[config.mk]
export PLATFORM = ihp-sg13g2
export DESIGN_NAME = param_fifo
export DESIGN_NICKNAME = d
export VERILOG_FILES = /design/src/rtl/fifo_pkg.sv /design/src/rtl/fifo_ram.sv /design/src/rtl/param_fifo.sv
export SDC_FILE = /design/constraint.sdc
export NUM_CORES = 1
export LEC_CHECK = 0
export BUFFER_PORTS_ARGS = -buffer_cell sg13g2_buf_2
export CAP_MARGIN = 20
export CORE_MARGIN = 20
export CORE_UTILIZATION = 45
export CTS_BUF_LIST = sg13g2_buf_4 sg13g2_buf_8
export CTS_CLUSTER_DIAMETER = 150
export DETAILED_ROUTE_END_ITERATION = 10
export PLACE_DENSITY = 0.64
export SETUP_SLACK_MARGIN = 0.02
export SYNTH_ARGS = -nofsm -noshare
export SYNTH_HDL_FRONTEND = slang
export SYNTH_SLANG_ARGS = --single-unit
[constraint.sdc]
create_clock -name clk -period 1.3 [get_ports clk]
set_input_delay 0 -clock clk [delete_from_list [all_inputs] [get_ports clk]]
set_output_delay 0 -clock clk [all_outputs]
set_load 0.005 [all_outputs]
[src/rtl/fifo_pkg.sv]
// fifo_pkg: shared constants and width helpers for param_fifo and fifo_ram
package fifo_pkg;
   localparam int DEF_DATA_WIDTH = 8;
   localparam int DEF_FIFO_DEPTH = 16;
   function automatic int clog2(input int v);
      int r;
      r = 0;
      while ((1 << r) < v) r++;
      return r;
   endfunction
   function automatic int addr_w(input int depth);
      return (clog2(depth) < 1) ? 1 : clog2(depth);
   endfunction
   function automatic int cnt_w(input int depth);
      return addr_w(depth) + 1;
   endfunction
endpackage

[src/rtl/fifo_ram.sv]
// fifo_ram: DEPTH x DW storage, one synchronous write port, one asynchronous read port
//   clk, we, waddr, wdata : write port (written on rising edge when we)
//   raddr, rdata          : combinational read port
module fifo_ram #(
   parameter int DW    = 8,
   parameter int DEPTH = 16,
   parameter int AW    = 4
) (
   input  logic          clk,
   input  logic          we,
   input  logic [AW-1:0] waddr,
   input  logic [DW-1:0] wdata,
   input  logic [AW-1:0] raddr,
   output logic [DW-1:0] rdata
);
   logic [DW-1:0] mem [DEPTH];
   always_ff @(posedge clk)
      if (we) mem[waddr] <= wdata;
   assign rdata = mem[raddr];
endmodule

[src/rtl/param_fifo.sv]
// param_fifo: synchronous FIFO with occupancy count, programmable thresholds and error pulses
//   clk, rst (async, active-high)
//   we/data_in write side; re/data_out read side
//   empty, full, almost_full, almost_empty, count: decoded from registered occupancy
//   overflow/underflow: single-cycle pulse after a rejected write/read
//   FIFO_FWFT_EN: first-word-fall-through (data_out = head word, valid while !empty);
//   undefined: data_out registered, updated the cycle after an accepted read
module param_fifo
   import fifo_pkg::*;
#(
   parameter int DATA_WIDTH = DEF_DATA_WIDTH,
   parameter int FIFO_DEPTH = DEF_FIFO_DEPTH,
   parameter int AF_LEVEL   = FIFO_DEPTH - 2,
   parameter int AE_LEVEL   = 2
) (
   input  logic                          clk,
   input  logic                          rst,
   input  logic                          we,
   input  logic                          re,
   input  logic [DATA_WIDTH-1:0]         data_in,
   output logic [DATA_WIDTH-1:0]         data_out,
   output logic                          empty,
   output logic                          full,
   output logic                          almost_full,
   output logic                          almost_empty,
   output logic [cnt_w(FIFO_DEPTH)-1:0]  count,
   output logic                          overflow,
   output logic                          underflow
);
   localparam int AW = addr_w(FIFO_DEPTH);
   localparam int CW = cnt_w(FIFO_DEPTH);
   logic [AW-1:0] wr_ptr, rd_ptr;
   logic [DATA_WIDTH-1:0] rdata;
   logic wr_ok, re_ok;
   assign empty        = count == '0;
   assign full         = count == CW'(FIFO_DEPTH);
   assign almost_full  = count >= CW'(AF_LEVEL);
   assign almost_empty = count <= CW'(AE_LEVEL);
   // a read freeing a slot lets a write into a full FIFO on the same edge
   assign re_ok = re & ~empty;
   assign wr_ok = we & (~full | re_ok);
   fifo_ram #(.DW(DATA_WIDTH), .DEPTH(FIFO_DEPTH), .AW(AW)) u_ram (
      .clk   (clk),
      .we    (wr_ok),
      .waddr (wr_ptr),
      .wdata (data_in),
      .raddr (rd_ptr),
      .rdata (rdata)
   );
   always_ff @(posedge clk or posedge rst)
      if (rst) begin
         wr_ptr    <= '0;
         rd_ptr    <= '0;
         count     <= '0;
         overflow  <= 1'b0;
         underflow <= 1'b0;
      end else begin
         if (wr_ok) wr_ptr <= wr_ptr + AW'(1);
         if (re_ok) rd_ptr <= rd_ptr + AW'(1);
         if (wr_ok != re_ok) count <= wr_ok ? count + CW'(1) : count - CW'(1);
         overflow  <= we & ~wr_ok;
         underflow <= re & ~re_ok;
      end
`ifdef FIFO_FWFT_EN
   assign data_out = rdata;
`else
   always_ff @(posedge clk or posedge rst)
      if (rst) data_out <= '0;
      else if (re_ok) data_out <= rdata;
`endif
endmodule

Word level (Yosys, flattened, before mapping)
Memories as Yosys holds them, arrays and structs flattened. A register that Yosys moved wholly into a read port is not among the register bits.
Index checks and enable logic that the tools add are counted.
{ "op_classes": {"add_sub_neg": 4, "magnitude_cmp": 2, "eq_ne": 2, "mux": 3, "bitwise_logic": 9, "reduce_logical": 1} }
{ "op_table": {"columns": ["operator", "count"], "rows": [
  ["$add A4 B1 Y4 const B", 2],
  ["$add A5 B1 Y5 const B", 1],
  ["$eq A5 B5 Y1 const B", 1],
  ["$ge A5 B4 Y1 const B", 1],
  ["$le A5 B2 Y1 const B", 1],
  ["$logic_not A5 Y1", 1],
  ["$mux W5", 1],
  ["$sub A5 B1 Y5 const B", 1],
  ["$and A1 B1 Y1", 4],
  ["$not A1 Y1", 4],
  ["$mux W1", 2],
  ["$ne A1 B1 Y1", 1],
  ["$or A1 B1 Y1", 1]
]} }
{ "word_totals": {"regBits": 15, "mem_bits_rw": 128, "input_bits": 12, "output_inout_bits": 19, "word_cells": 27, "mem_count": 1} }
{ "mem_list": {"columns": ["memory", "words", "word_bits", "read_ports", "rd_ports_with_merged_regs", "wr", "line", "rtl"], "rows": [
  ["u_ram.mem", 16, 8, 1, 1, 1, "fifo_ram.sv:16", "logic [DW-1:0] mem [DEPTH];"]
]} }

Logic depth before layout (Yosys ltp)
Gate-level depths: netlist (run 1).
{ "depth": {"word_depth": 7, "depth_mapped": 7, "depth_no_buf": 4} }

Cells and area by module
Synthesis (run 1) repeated with hierarchy kept, for this count alone.
{ "hier_totals": {"hier_cells": 478, "area_unflattened_um2": 12888.8} }
{ "by_module_without_submodules": {"columns": ["mod", "n_inst", "cells_each", "area_each_um2", "seq_area_each_um2"], "rows": [
  ["fifo_ram", 1, 386, 10922.1, 6270.6],
  ["param_fifo", 1, 92, 1966.7, 1126.7]
]} }

Least setup slack after synthesis (run 1)
Ideal clock, no wire load.
{ "synth_timing": {"path_type": "register -> register", "startpoint": "register rd_ptr[1]", "endpoint": "register data_out[1], read port of u_ram.mem", "setup_ns": 0.122, "arrival_time_ns": 1.080, "required_ns": 1.178, "path_slack_ns": 0.099, "path_stages_with_launch": 7, "n_path_buf": 2, "synth_period_minus_slack_ns": 1.201, "path_cell_list": "dfrbpq_1 > buf_2 > buf_2 > mux4_1 > mux2_1 > mux2_1 > mux2_1"} }
{ "synth_rtl": {"columns": ["item", "line", "rtl"], "rows": [
  ["from (decl)", "param_fifo.sv:32", "logic [AW-1:0] wr_ptr, rd_ptr;"],
  ["from (signal assigned)", "param_fifo.sv:59", "if (re_ok) rd_ptr <= rd_ptr + AW'(1);"],
  ["to (decl)", "param_fifo.sv:21", "output logic [DATA_WIDTH-1:0] data_out,"]
]} }

Worst setup path in the final report (run 1)
{ "layout_timing": {"startpoint": "register count[2]", "endpoint": "memory u_ram.mem[8][6]"} }
{ "layout_via": {"elab_chain_cells": 7, "elab_cells_between_ends": 9, "cone_classes": "eq/ne: 1; mux: 2; bitwise: 5; reduce/logical: 1"} }
{ "layout_rtl": {"columns": ["item", "line", "rtl"], "rows": [
  ["from (decl)", "param_fifo.sv:26", "output logic [cnt_w(FIFO_DEPTH)-1:0] count,"],
  ["from (signal assigned)", "param_fifo.sv:60", "if (wr_ok != re_ok) count <= wr_ok ? count + CW'(1) : count - CW'(1);"],
  ["$logic_not A5 Y1", "param_fifo.sv:35", "assign empty = count == '0;"],
  ["$not A1 Y1", "param_fifo.sv:40", "assign re_ok = re & ~empty;"],
  ["$and A1 B1 Y1", "param_fifo.sv:40", null],
  ["$or A1 B1 Y1 (*)", "param_fifo.sv:41", "assign wr_ok = we & (~full | re_ok);"],
  ["$and A1 B1 Y1 (*)", "param_fifo.sv:41", null],
  ["$mux W1 (*)", "fifo_ram.sv:18", "if (we) mem[waddr] <= wdata;"],
  ["$mux W1 (not written as such) (*)", "fifo_ram.sv:18", null],
  ["to (decl)", "fifo_ram.sv:16", null]
]} }
Every way passes the cells marked *; elsewhere a longest branch is shown, timed or not.

==> results of run 1 <==
==> repair_timing <==
action                                  in CTS  in global routing
gates resized for setup                      1                  7
endpoints found under the hold margin       35                  0
hold buffers                                 9                  0
cloned                                       0                  0
setup buffers                                0                  3
endpoints found under the setup margin       6                 82
pin swaps                                    0                  2
==> kinds of logic (layout without fill, tap and decap cells) <==
kind of cell,Yosys count,in the layout
multiplexers,183,183
AND/OR/NAND/NOR,64,64
XOR/XNOR,12,12
buffers and inverters,63,184
AO/OA/AOI/OAI,24,24
other,1,128
flip-flops,151,151
==> worst min path at each step <==
stage,start,to,slack (ns)
3_3_place_gp,data_in[4],u_ram.mem[3][4],0.22
6_report,data_in[0],u_ram.mem[14][0],0.06
2_1_floorplan,re,underflow,0.11
5_1_grt,data_in[0],u_ram.mem[14][0],0.07
4_1_cts,data_in[0],u_ram.mem[6][0],0.05
3_5_place_dp,data_in[6],u_ram.mem[15][6],0.22
==> flip-flops by register name, indices dropped and copies added (netlist names) <==
register and flops:
u_ram.mem 128, data_out 8, count 5, rd_ptr 4, wr_ptr 4, overflow 1, underflow 1
==> metal layers <==
layer	vias to the layer above	part of all wire, %	global-route usage, %
Metal5	-	0	0
Metal4	0	1.2	0
Metal3	40	46	11.57
Metal2	1999	53	16.39
Metal1	2303	-	-
==> final cells by class <==
class | count | area [um^2]
clock buffer | 49 | 1156
clock inverter | 9 | 48.99
fill | 1414 | 12530
inverter | 9 | 48.99
multi-input combinational | 283 | 4935
sequential | 151 | 7397
tie | 128 | 929.0
timing repair buffer | 117 | 1132
==> cell usage in the layout (no fill, tap or decap), drive strengths merged <==
cell type	instances
xnor2	10
nor3	7
inv	18
buf	157
xor2	2
a21o	4
dfrbpq	151
a22oi	2
a21oi	10
nand4	1
nand3	6
nor4	3
nor2	14
nor2b	7
nand2b	2
mux4	31
or2	1
nand3b	1
a221oi	3
tiehi	128
dlygate4sd3	9
or4	2
mux2	152
o21ai	5
nand2	17
and2	3
==> per-stage QoR <==
stage / utilization (%) / setup slack (ns) / power, uW / hold slack (ns) / cell area (um^2)
2_1_floorplan: - / 0.09868 / 14180 / 0.1144 / 13900
3_3_place_gp: 50.54 / 0.05746 / 15390 / 0.2218 / 14240
6_report: 55.52 / 0.1089 / 19710 / 0.06297 / 15650
5_1_grt: 55.52 / 0.01438 / 20580 / 0.06539 / 15650
3_5_place_dp: 50.54 / 0.01090 / 15520 / 0.2196 / 14240
4_1_cts: 55.34 / 0.03522 / 19800 / 0.05141 / 15600
==> power groups by stage <==
stage / Clock [uW] / Combinational [uW] / Sequential (uW)
final: 4230 / 5240 / 10200
after global routing: 4470 / 5690 / 10400
after CTS: 4250 / 5290 / 10300
after detailed placement: 0 / 5220 / 10300
after global placement: 0 / 5150 / 10200
after floorplan: 0 / 4210 / 9960
==> worst register-to-register path: cells and delay by family, from the launching register on <==
family | cells | stage delay, ns
muxes | 1 | 0.17
buffers and inverters | 2 | 0.32
AOI/OAI and AO/OA | 1 | 0.10
and+or+nand+nor | 2 | 0.27
DFF | 1 | 0.21
==> run summary, run 1 <==
largest net degree at the start of global routing: 17
CP top delay family: buffers and inverters
share of layout cells above drive strength 1: 14.75%
nets: 751
count leader, synth: mux2_1
total global routing track utilization: 6.866%
Clock Latency Late Sink: 0.31 ns
Fin Setup TNS: 0 ns
placed insts: 676
failing checks: fanout limit
Peak supply drop: 11.98 mV
worst setup path startpoint: count[2]
FP Rows: 44
DRC: 0
synth cell count leaders: mux2_1 (152), dfrbpq_1 (151), mux4_1 (31)
Initial Util: 46.05%
Reg2Reg Capture Point: u_ram.mem[8][6]
GPL Wtd Cong: 0.5285
die width: 209.8 um
diode count: 0
Synth cell types: 30
Critical Path RT: 1.48 ns
CTS tree: done
maxcap violations: 0
Seq/Total Area, Yosys: 57.00%
Hold Vio Cnt, Final: 0
post-synthesis simple-gate area fraction: 4.292%
initial antenna violation count: 0
Main synth FF type: dfrbpq_1
xor and xnor area share after synthesis: 1.342%
R2R cell count: 6
Die ar.: 44030 um^2
vias in the first global route: 4932
First-pass DRT Iterations: 4
CP peak stage delay: 0.21 ns
worst r2r src: count[2]
Setup crit end: u_ram.mem[8][6]
WL/cell: 29.39 um
leading area contributor after synthesis: dfrbpq_1
Avg Cell Area, Syn: 26.06 um^2
I/O Buffers: 30
global-route wire length before repair: 34270 um
max-fanout violation count: 1
worst-path maximum fanout: 8
Reg power frac: 51.9%
area grow syn2layout: 20.56%
# IOs: 31
CTS clk-pin slew, worst paths: 0.03 ns
Root Driver: buf_8
via count: 4342
Setup Crit Path Kind: reg -> reg
CTS Buf Count: 49
minimum clock period: 1.191 ns
clk sink count: 151
startpoint types: register
H-Tree Depth: 5
routed wl Metal3: 10110 um
Int Power: 15510 uW
Tcrit/Tclk final: 91.62%
yosys warns: 1
Vias/cell: 5.820
hpwl dp: 16180 um
Slew HR: 88.45%
Clk pwr share: 21.5%
CP Buf/Inv Count: 2
WHS Path Cells: 3
Final Instance Count excl. Fillers: 746
Sw Ratio: 21.28%
area fraction of the dominant cell type after synthesis: 57.00%
sw power: 4194 uW
Combinational Power Share: 26.6%
Routed Antenna Nets: 0
CP Capture Type: register
Least-Margin Pin Slew: 0.2896 ns
Slowest-stage cell, CP: dfrbpq_1
core area: 28180 um^2
Congestion Overflow GR: 0
DRT Wirelength: 21930 um
Synth Instances: 498
Crit path depth: 6
initial DRC count: 139
worst min path class: in -> reg
Clock Skew: 0.009731 ns
Compound-Gate Fraction of Synth Area: 1.985%
unrepaired setup endpoints after global routing: no
PwrDens: 1259 nW/um^2
leakage: 0.8976 uW
status: finished, violations left
largest family of logic cells by synthesized area: multiplexers
Slew Limit Fails: 0
crit-path cells: nor4_2 -> buf_4 -> a21oi_2 -> nor2b_1 -> buf_2 -> mux2_1
Arr. time, crit path: 1.37 ns
Synth Cell Area: 12980 um^2
largest cells by area after synthesis: dfrbpq_1 (57%), mux2_1 (21%), mux4_1 (9.1%)
#FFs+latches synth: 151
Metal4 Wirelength: 261 um
reg-to-reg slack, setup: 0.11 ns
setup violators final: 0
tap cell count: 0
mux cell area share after synthesis: 30.35%
highest clock rate: 839.6 MHz
Metal2 WL: 11550 um
worst-case clock buffer depth: 3
chip height: 209.8 um
(Power assumes the default switching activity.)
==> run 2, diff against run 1 <==
- CORE_UTILIZATION: 45 -> 40
- CTS_CLUSTER_SIZE: unset -> 5
- PLACE_DENSITY: 0.64 -> 0.58
==> run 2 against run 1 <==
The run still ends with fanout limit unresolved. Sequential power is essentially flat. Non-clock buffer count shrank 5. Critical path type unchanged. Highest routed layer is now Metal5. First-iteration DRC count grew 14%.
==> run summary, run 2 (synthesized netlist as in run 1, its figures left out) <==
Clock Skew: 0.007086 ns
Die ar.: 48460 um^2
failing checks: fanout limit
minimum clock period: 1.191 ns
via count: 4365
diode count: 0
most common cell after layout, fill and taps aside: mux2_1
hpwl dp: 17030 um
Slew HR: 88.84%
max reg flops: 128
worst-case clock buffer depth: 3
CTS Buf Count: 49
largest net degree at the start of global routing: 17
crit-path cells: nor4_2 -> buf_4 -> a21oi_1 -> nand2_1 -> buf_2 -> mux2_1
initial DRC count: 158
final core occ: 50.32%
Initial Util: 41.58%
CTS clk-pin slew, worst paths: 0.03 ns
Root Driver: buf_8
clk sink count: 151
Least-Margin Pin Slew: 0.2799 ns
Congestion Overflow GR: 0
CP peak stage delay: 0.22 ns
Reg power frac: 51.9%
initial antenna violation count: 0
max-fanout violation count: 1
Arr. time, crit path: 1.37 ns
CTS tree: done
Clock Latency Late Sink: 0.31 ns
GPL Wtd Cong: 0.4798
worst min path class: in -> reg
sw power: 4309 uW
Sw Ratio: 21.68%
vias in the first global route: 4941
maxcap violations: 0
WL/cell: 31.79 um
status: finished, violations left
unrepaired setup endpoints after global routing: no
CP Capture Type: register
DRT Wirelength: 23560 um
nets: 746
Peak supply drop: 12.15 mV
die width: 220.1 um
tap cell count: 0
Top Registers: u_ram.mem (128), data_out (8), count (5)
fillers: 1689
I/O Buffers: 30
worst-path maximum fanout: 8
Vias/cell: 5.891
most frequent cells in the layout: mux2_1 (152), dfrbpq_1 (151), tiehi (128)
share of layout cells above drive strength 1: 15.79%
Combinational Power Share: 26.7%
startpoint types: register
PwrDens: 1266 nW/um^2
core area: 31210 um^2
Tcrit/Tclk final: 91.64%
chip height: 220.1 um
Critical Path RT: 1.48 ns
global-route wire length before repair: 36060 um
Pwr Total: 19880 uW
area grow syn2layout: 21.03%
H-Tree Depth: 5
leakage: 1.080 uW
Setup Crit Path Kind: reg -> reg
Int Power: 15570 uW
setup violators final: 0
Top reg by flops: u_ram.mem
Slowest-stage cell, CP: dfrbpq_1
# IOs: 31
FP Rows: 46
total global routing track utilization: 6.742%
Hold Vio Cnt, Final: 0
DRC: 0
Routed Antenna Nets: 0
highest clock rate: 839.4 MHz
Slew Limit Fails: 0
First-pass DRT Iterations: 4
Clk pwr share: 21.4%
-- run 2: cell types whose count changed in the layout (fill, tap and decap cells not counted), sizes merged --
cell	delta
dlygate4sd3	+1
buf	-6
-- run 2: path summary, 6_finish.rpt --
check                      slack, ns               to  cells after the start        start
hold / removal                  0.07  u_ram.mem[3][3]                      3   data_in[3]
max in group asynchronous       0.62        rd_ptr[1]                      4          rst
setup / recovery                0.11  u_ram.mem[5][1]                      6     count[1]
min in group asynchronous       0.35        underflow                      3          rst
setup reg to reg                0.11  u_ram.mem[5][1]                      6     count[1]
hold reg to reg                 0.30      data_out[0]                      2  data_out[0]
-- run 2: per-stage QoR --
stage	setup slack [ns]	instance area, um^2	std cells	setup TNS (ns)	hold slack [ns]
floorplan	0.09868	13900	625	0	0.1144
global placement	0.02885	14300	672	0	0.2276
detailed placement	-0.01950	14300	672	-0.06951	0.2266
CTS	0.03886	15670	740	0	0.05474
global route	0.01290	15710	741	0	0.06819
finish	0.1087	15710	741	0	0.06956
-- run 2: repair_timing --
item	4_1_cts	5_1_grt
gates cloned	0	0
setup buffers	0	1
endpoints found under the setup margin	4	25
hold buffers	10	0
pin swaps	0	1
gates resized for setup	2	4
endpoints found under the hold margin	32	0
-- run 2: critical path: cells and delay by family, from the launching register on --
family | cells | cell delay [ns]
buffers and inverters | 2 | 0.31
DFF | 1 | 0.22
and+or+nand+nor | 2 | 0.25
muxes | 1 | 0.19
AOI/OAI and AO/OA | 1 | 0.10
-- run 2: power by group through the flow --
stage	Sequential, uW	Clock, uW	Combinational (uW)
final	10300	4250	5310
after global routing	10500	4540	5730
after CTS	10300	4290	5330
after detailed placement	10400	0	5260
after global placement	10300	0	5190
after floorplan	9960	0	4210
-- run 2: per-layer routing --
metal,GRT usage (%),vias up,wire (um),share of wire (%)
Metal1,-,2292,-,-
Metal2,16.15,2036,12210,52
Metal3,11.33,35,11180,47
Metal4,0,2,160,0.68
Metal5,0,-,3,0.013
-- run 2: cell type report --
cell class / instances / area [um^2] / share of cell area (%)
tie cells: 128 / 929.0 / 5.914
clock buffers: 49 / 1156 / 7.358
clock inverters: 9 / 48.99 / 0.3119
inverters: 9 / 48.99 / 0.3119
flip-flops and latches: 151 / 7397 / 47.09
repair buffers: 112 / 1192 / 7.589
multi-input cells: 283 / 4935 / 31.42
==> run 3, diff against run 2 <==
- clock period: 1.3 -> 1.4 ns (I/O delays scaled with it)
==> run 3 against run 2 <==
The run still ends with fanout limit unresolved. Hold slack got worse by 0.012 ns. Global-route usage down 0.12 points. Highest routed layer is now Metal4. Sequential share of layout area up 0.44 points. Worst setup slack improved by 0.032 ns. Flip-flop and latch count is the same.
==> run summary, run 3 (synthesized netlist as in run 1, its figures left out) <==
status: finished, violations left
failing checks: fanout limit
I/O Buffers: 30
CP top delay family: buffers and inverters
Slowest-stage cell, CP: nor4_2
Placed Area: 14180 um^2
First-pass DRT Iterations: 4
core area: 31210 um^2
max reg flops: 128
largest net degree at the start of global routing: 17
Hold Vio Cnt, Final: 0
Slew Limit Fails: 0
CTS tree: done
diode count: 0
# IOs: 31
total global routing track utilization: 6.620%
GPL Wtd Cong: 0.4796
CTS Buf Count: 49
worst setup path startpoint: count[0]
fillers: 1681
Fin Setup TNS: 0 ns
max-fanout violation count: 1
WL/cell: 31.44 um
initial DRC count: 150
chip height: 220.1 um
worst-path maximum fanout: 7
CP Buf/Inv Count: 2
Arr. time, crit path: 1.44 ns
Initial Util: 41.58%
die width: 220.1 um
top routing layer used: Metal4
R2R cell count: 6
Die ar.: 48460 um^2
maxcap violations: 0
Routed Antenna Nets: 0
clk sink count: 151
Fin Hold WS: 0.05787 ns
routed wl Metal3: 10970 um
H-Tree Depth: 5
Clock Skew: 0.005513 ns
post-route setup slack: 0.1411 ns
Least-Margin Pin Slew: 0.3147 ns
FP Rows: 46
Top Registers: u_ram.mem (128), data_out (8), count (5)
leakage: 1.085 uW
area grow syn2layout: 19.89%
setup violators final: 0
DRC: 0
PwrDens: 1175 nW/um^2
Setup Crit Path Kind: reg -> reg
hpwl dp: 16530 um
via count: 4345
Tcrit/Tclk final: 89.92%
worst r2r src: count[0]
unrepaired setup endpoints after global routing: no
reg-to-reg slack, setup: 0.14 ns
final instance area: 15560 um^2
most frequent cells in the layout: mux2_1 (152), dfrbpq_1 (151), tiehi (128)
Clock Latency Late Sink: 0.31 ns
vias in the first global route: 4777
crit-path cells: nor4_2 -> buf_2 -> a21oi_1 -> nand2_1 -> buf_1 -> mux2_1
worst min path class: in -> async
Vias/cell: 5.888
Slew HR: 87.45%
CP peak stage delay: 0.20 ns
Peak supply drop: 18.00 mV
DRT Wirelength: 23210 um
worst-case clock buffer depth: 3
Reg2Reg Capture Point: u_ram.mem[3][3]
minimum clock period: 1.259 ns
CTS clk-pin slew, worst paths: 0.03 ns
Root Driver: buf_8
Critical Path RT: 1.58 ns
Top reg by flops: u_ram.mem
CP Capture Type: register
most common cell after layout, fill and taps aside: mux2_1
Placement Setup Slack: 0.06352 ns
initial antenna violation count: 0
tap cell count: 0
nets: 743
share of layout cells above drive strength 1: 14.63%
Metal4 Wirelength: 126 um
global-route wire length before repair: 35420 um
highest clock rate: 794.3 MHz
Congestion Overflow GR: 0
Metal2 WL: 12110 um
startpoint types: register
run 3: cell type report:
| class | instances | area [um^2] | share of cell area (%) |
|---|---|---|---|
| clock buffer | 49 | 1156 | 7.428 |
| multi-input combinational | 283 | 4935 | 31.72 |
| tie | 128 | 929.0 | 5.970 |
| timing repair buffer | 109 | 1045 | 6.716 |
| inverter | 9 | 48.99 | 0.3148 |
| clock inverter | 9 | 48.99 | 0.3148 |
| sequential | 151 | 7397 | 47.54 |
run 3: worst max-delay path by stage:
stage | to | slack (ns) | cells past startpoint
after global placement | u_ram.mem[13][7] | 0.07 | 4
after global routing | u_ram.mem[3][3] | 0.05 | 6
final | u_ram.mem[3][3] | 0.14 | 6
after CTS | u_ram.mem[13][3] | 0.05 | 4
after floorplan | data_out[1] | 0.20 | 6
after detailed placement | u_ram.mem[13][3] | 0.06 | 4
run 3: repair_timing:
item / in CTS / in global routing
hold buffers: 10 / 0
gates resized for setup: 0 / 4
setup endpoints to repair: 0 / 23
endpoints found under the hold margin: 35 / 0
setup buffers: 0 / 0
run 3: through the flow:
stage / total power [uW] / cells / utilization (%)
finish: 18280 / 738 / 49.85
global placement: 14310 / 670 / 45.43
floorplan: 13170 / 625 / -
global route: 19130 / 738 / 49.85
detailed placement: 14420 / 670 / 45.43
CTS: 18410 / 738 / 49.81
run 3: worst register-to-register path, stage by stage (launching register included):
cell	delay, ns
dfrbpq_1	0.19
nor4_2	0.20
buf_2	0.16
a21oi_1	0.12
nand2_1	0.08
buf_1	0.18
mux2_1	0.20
run 3: metal layers:
layer | up-vias | track usage, %
Metal5 | - | 0
Metal4 | 0 | 0
Metal3 | 26 | 11.25
Metal2 | 2027 | 15.69
Metal1 | 2292 | -
run 3: report_power, final:
| group | total [uW] | internal, uW | switching, uW |
|---|---|---|---|
| sequential | 9480 | 8750 | 725 |
| clock | 3920 | 2580 | 1340 |
| combinational | 4880 | 3040 | 1840 |
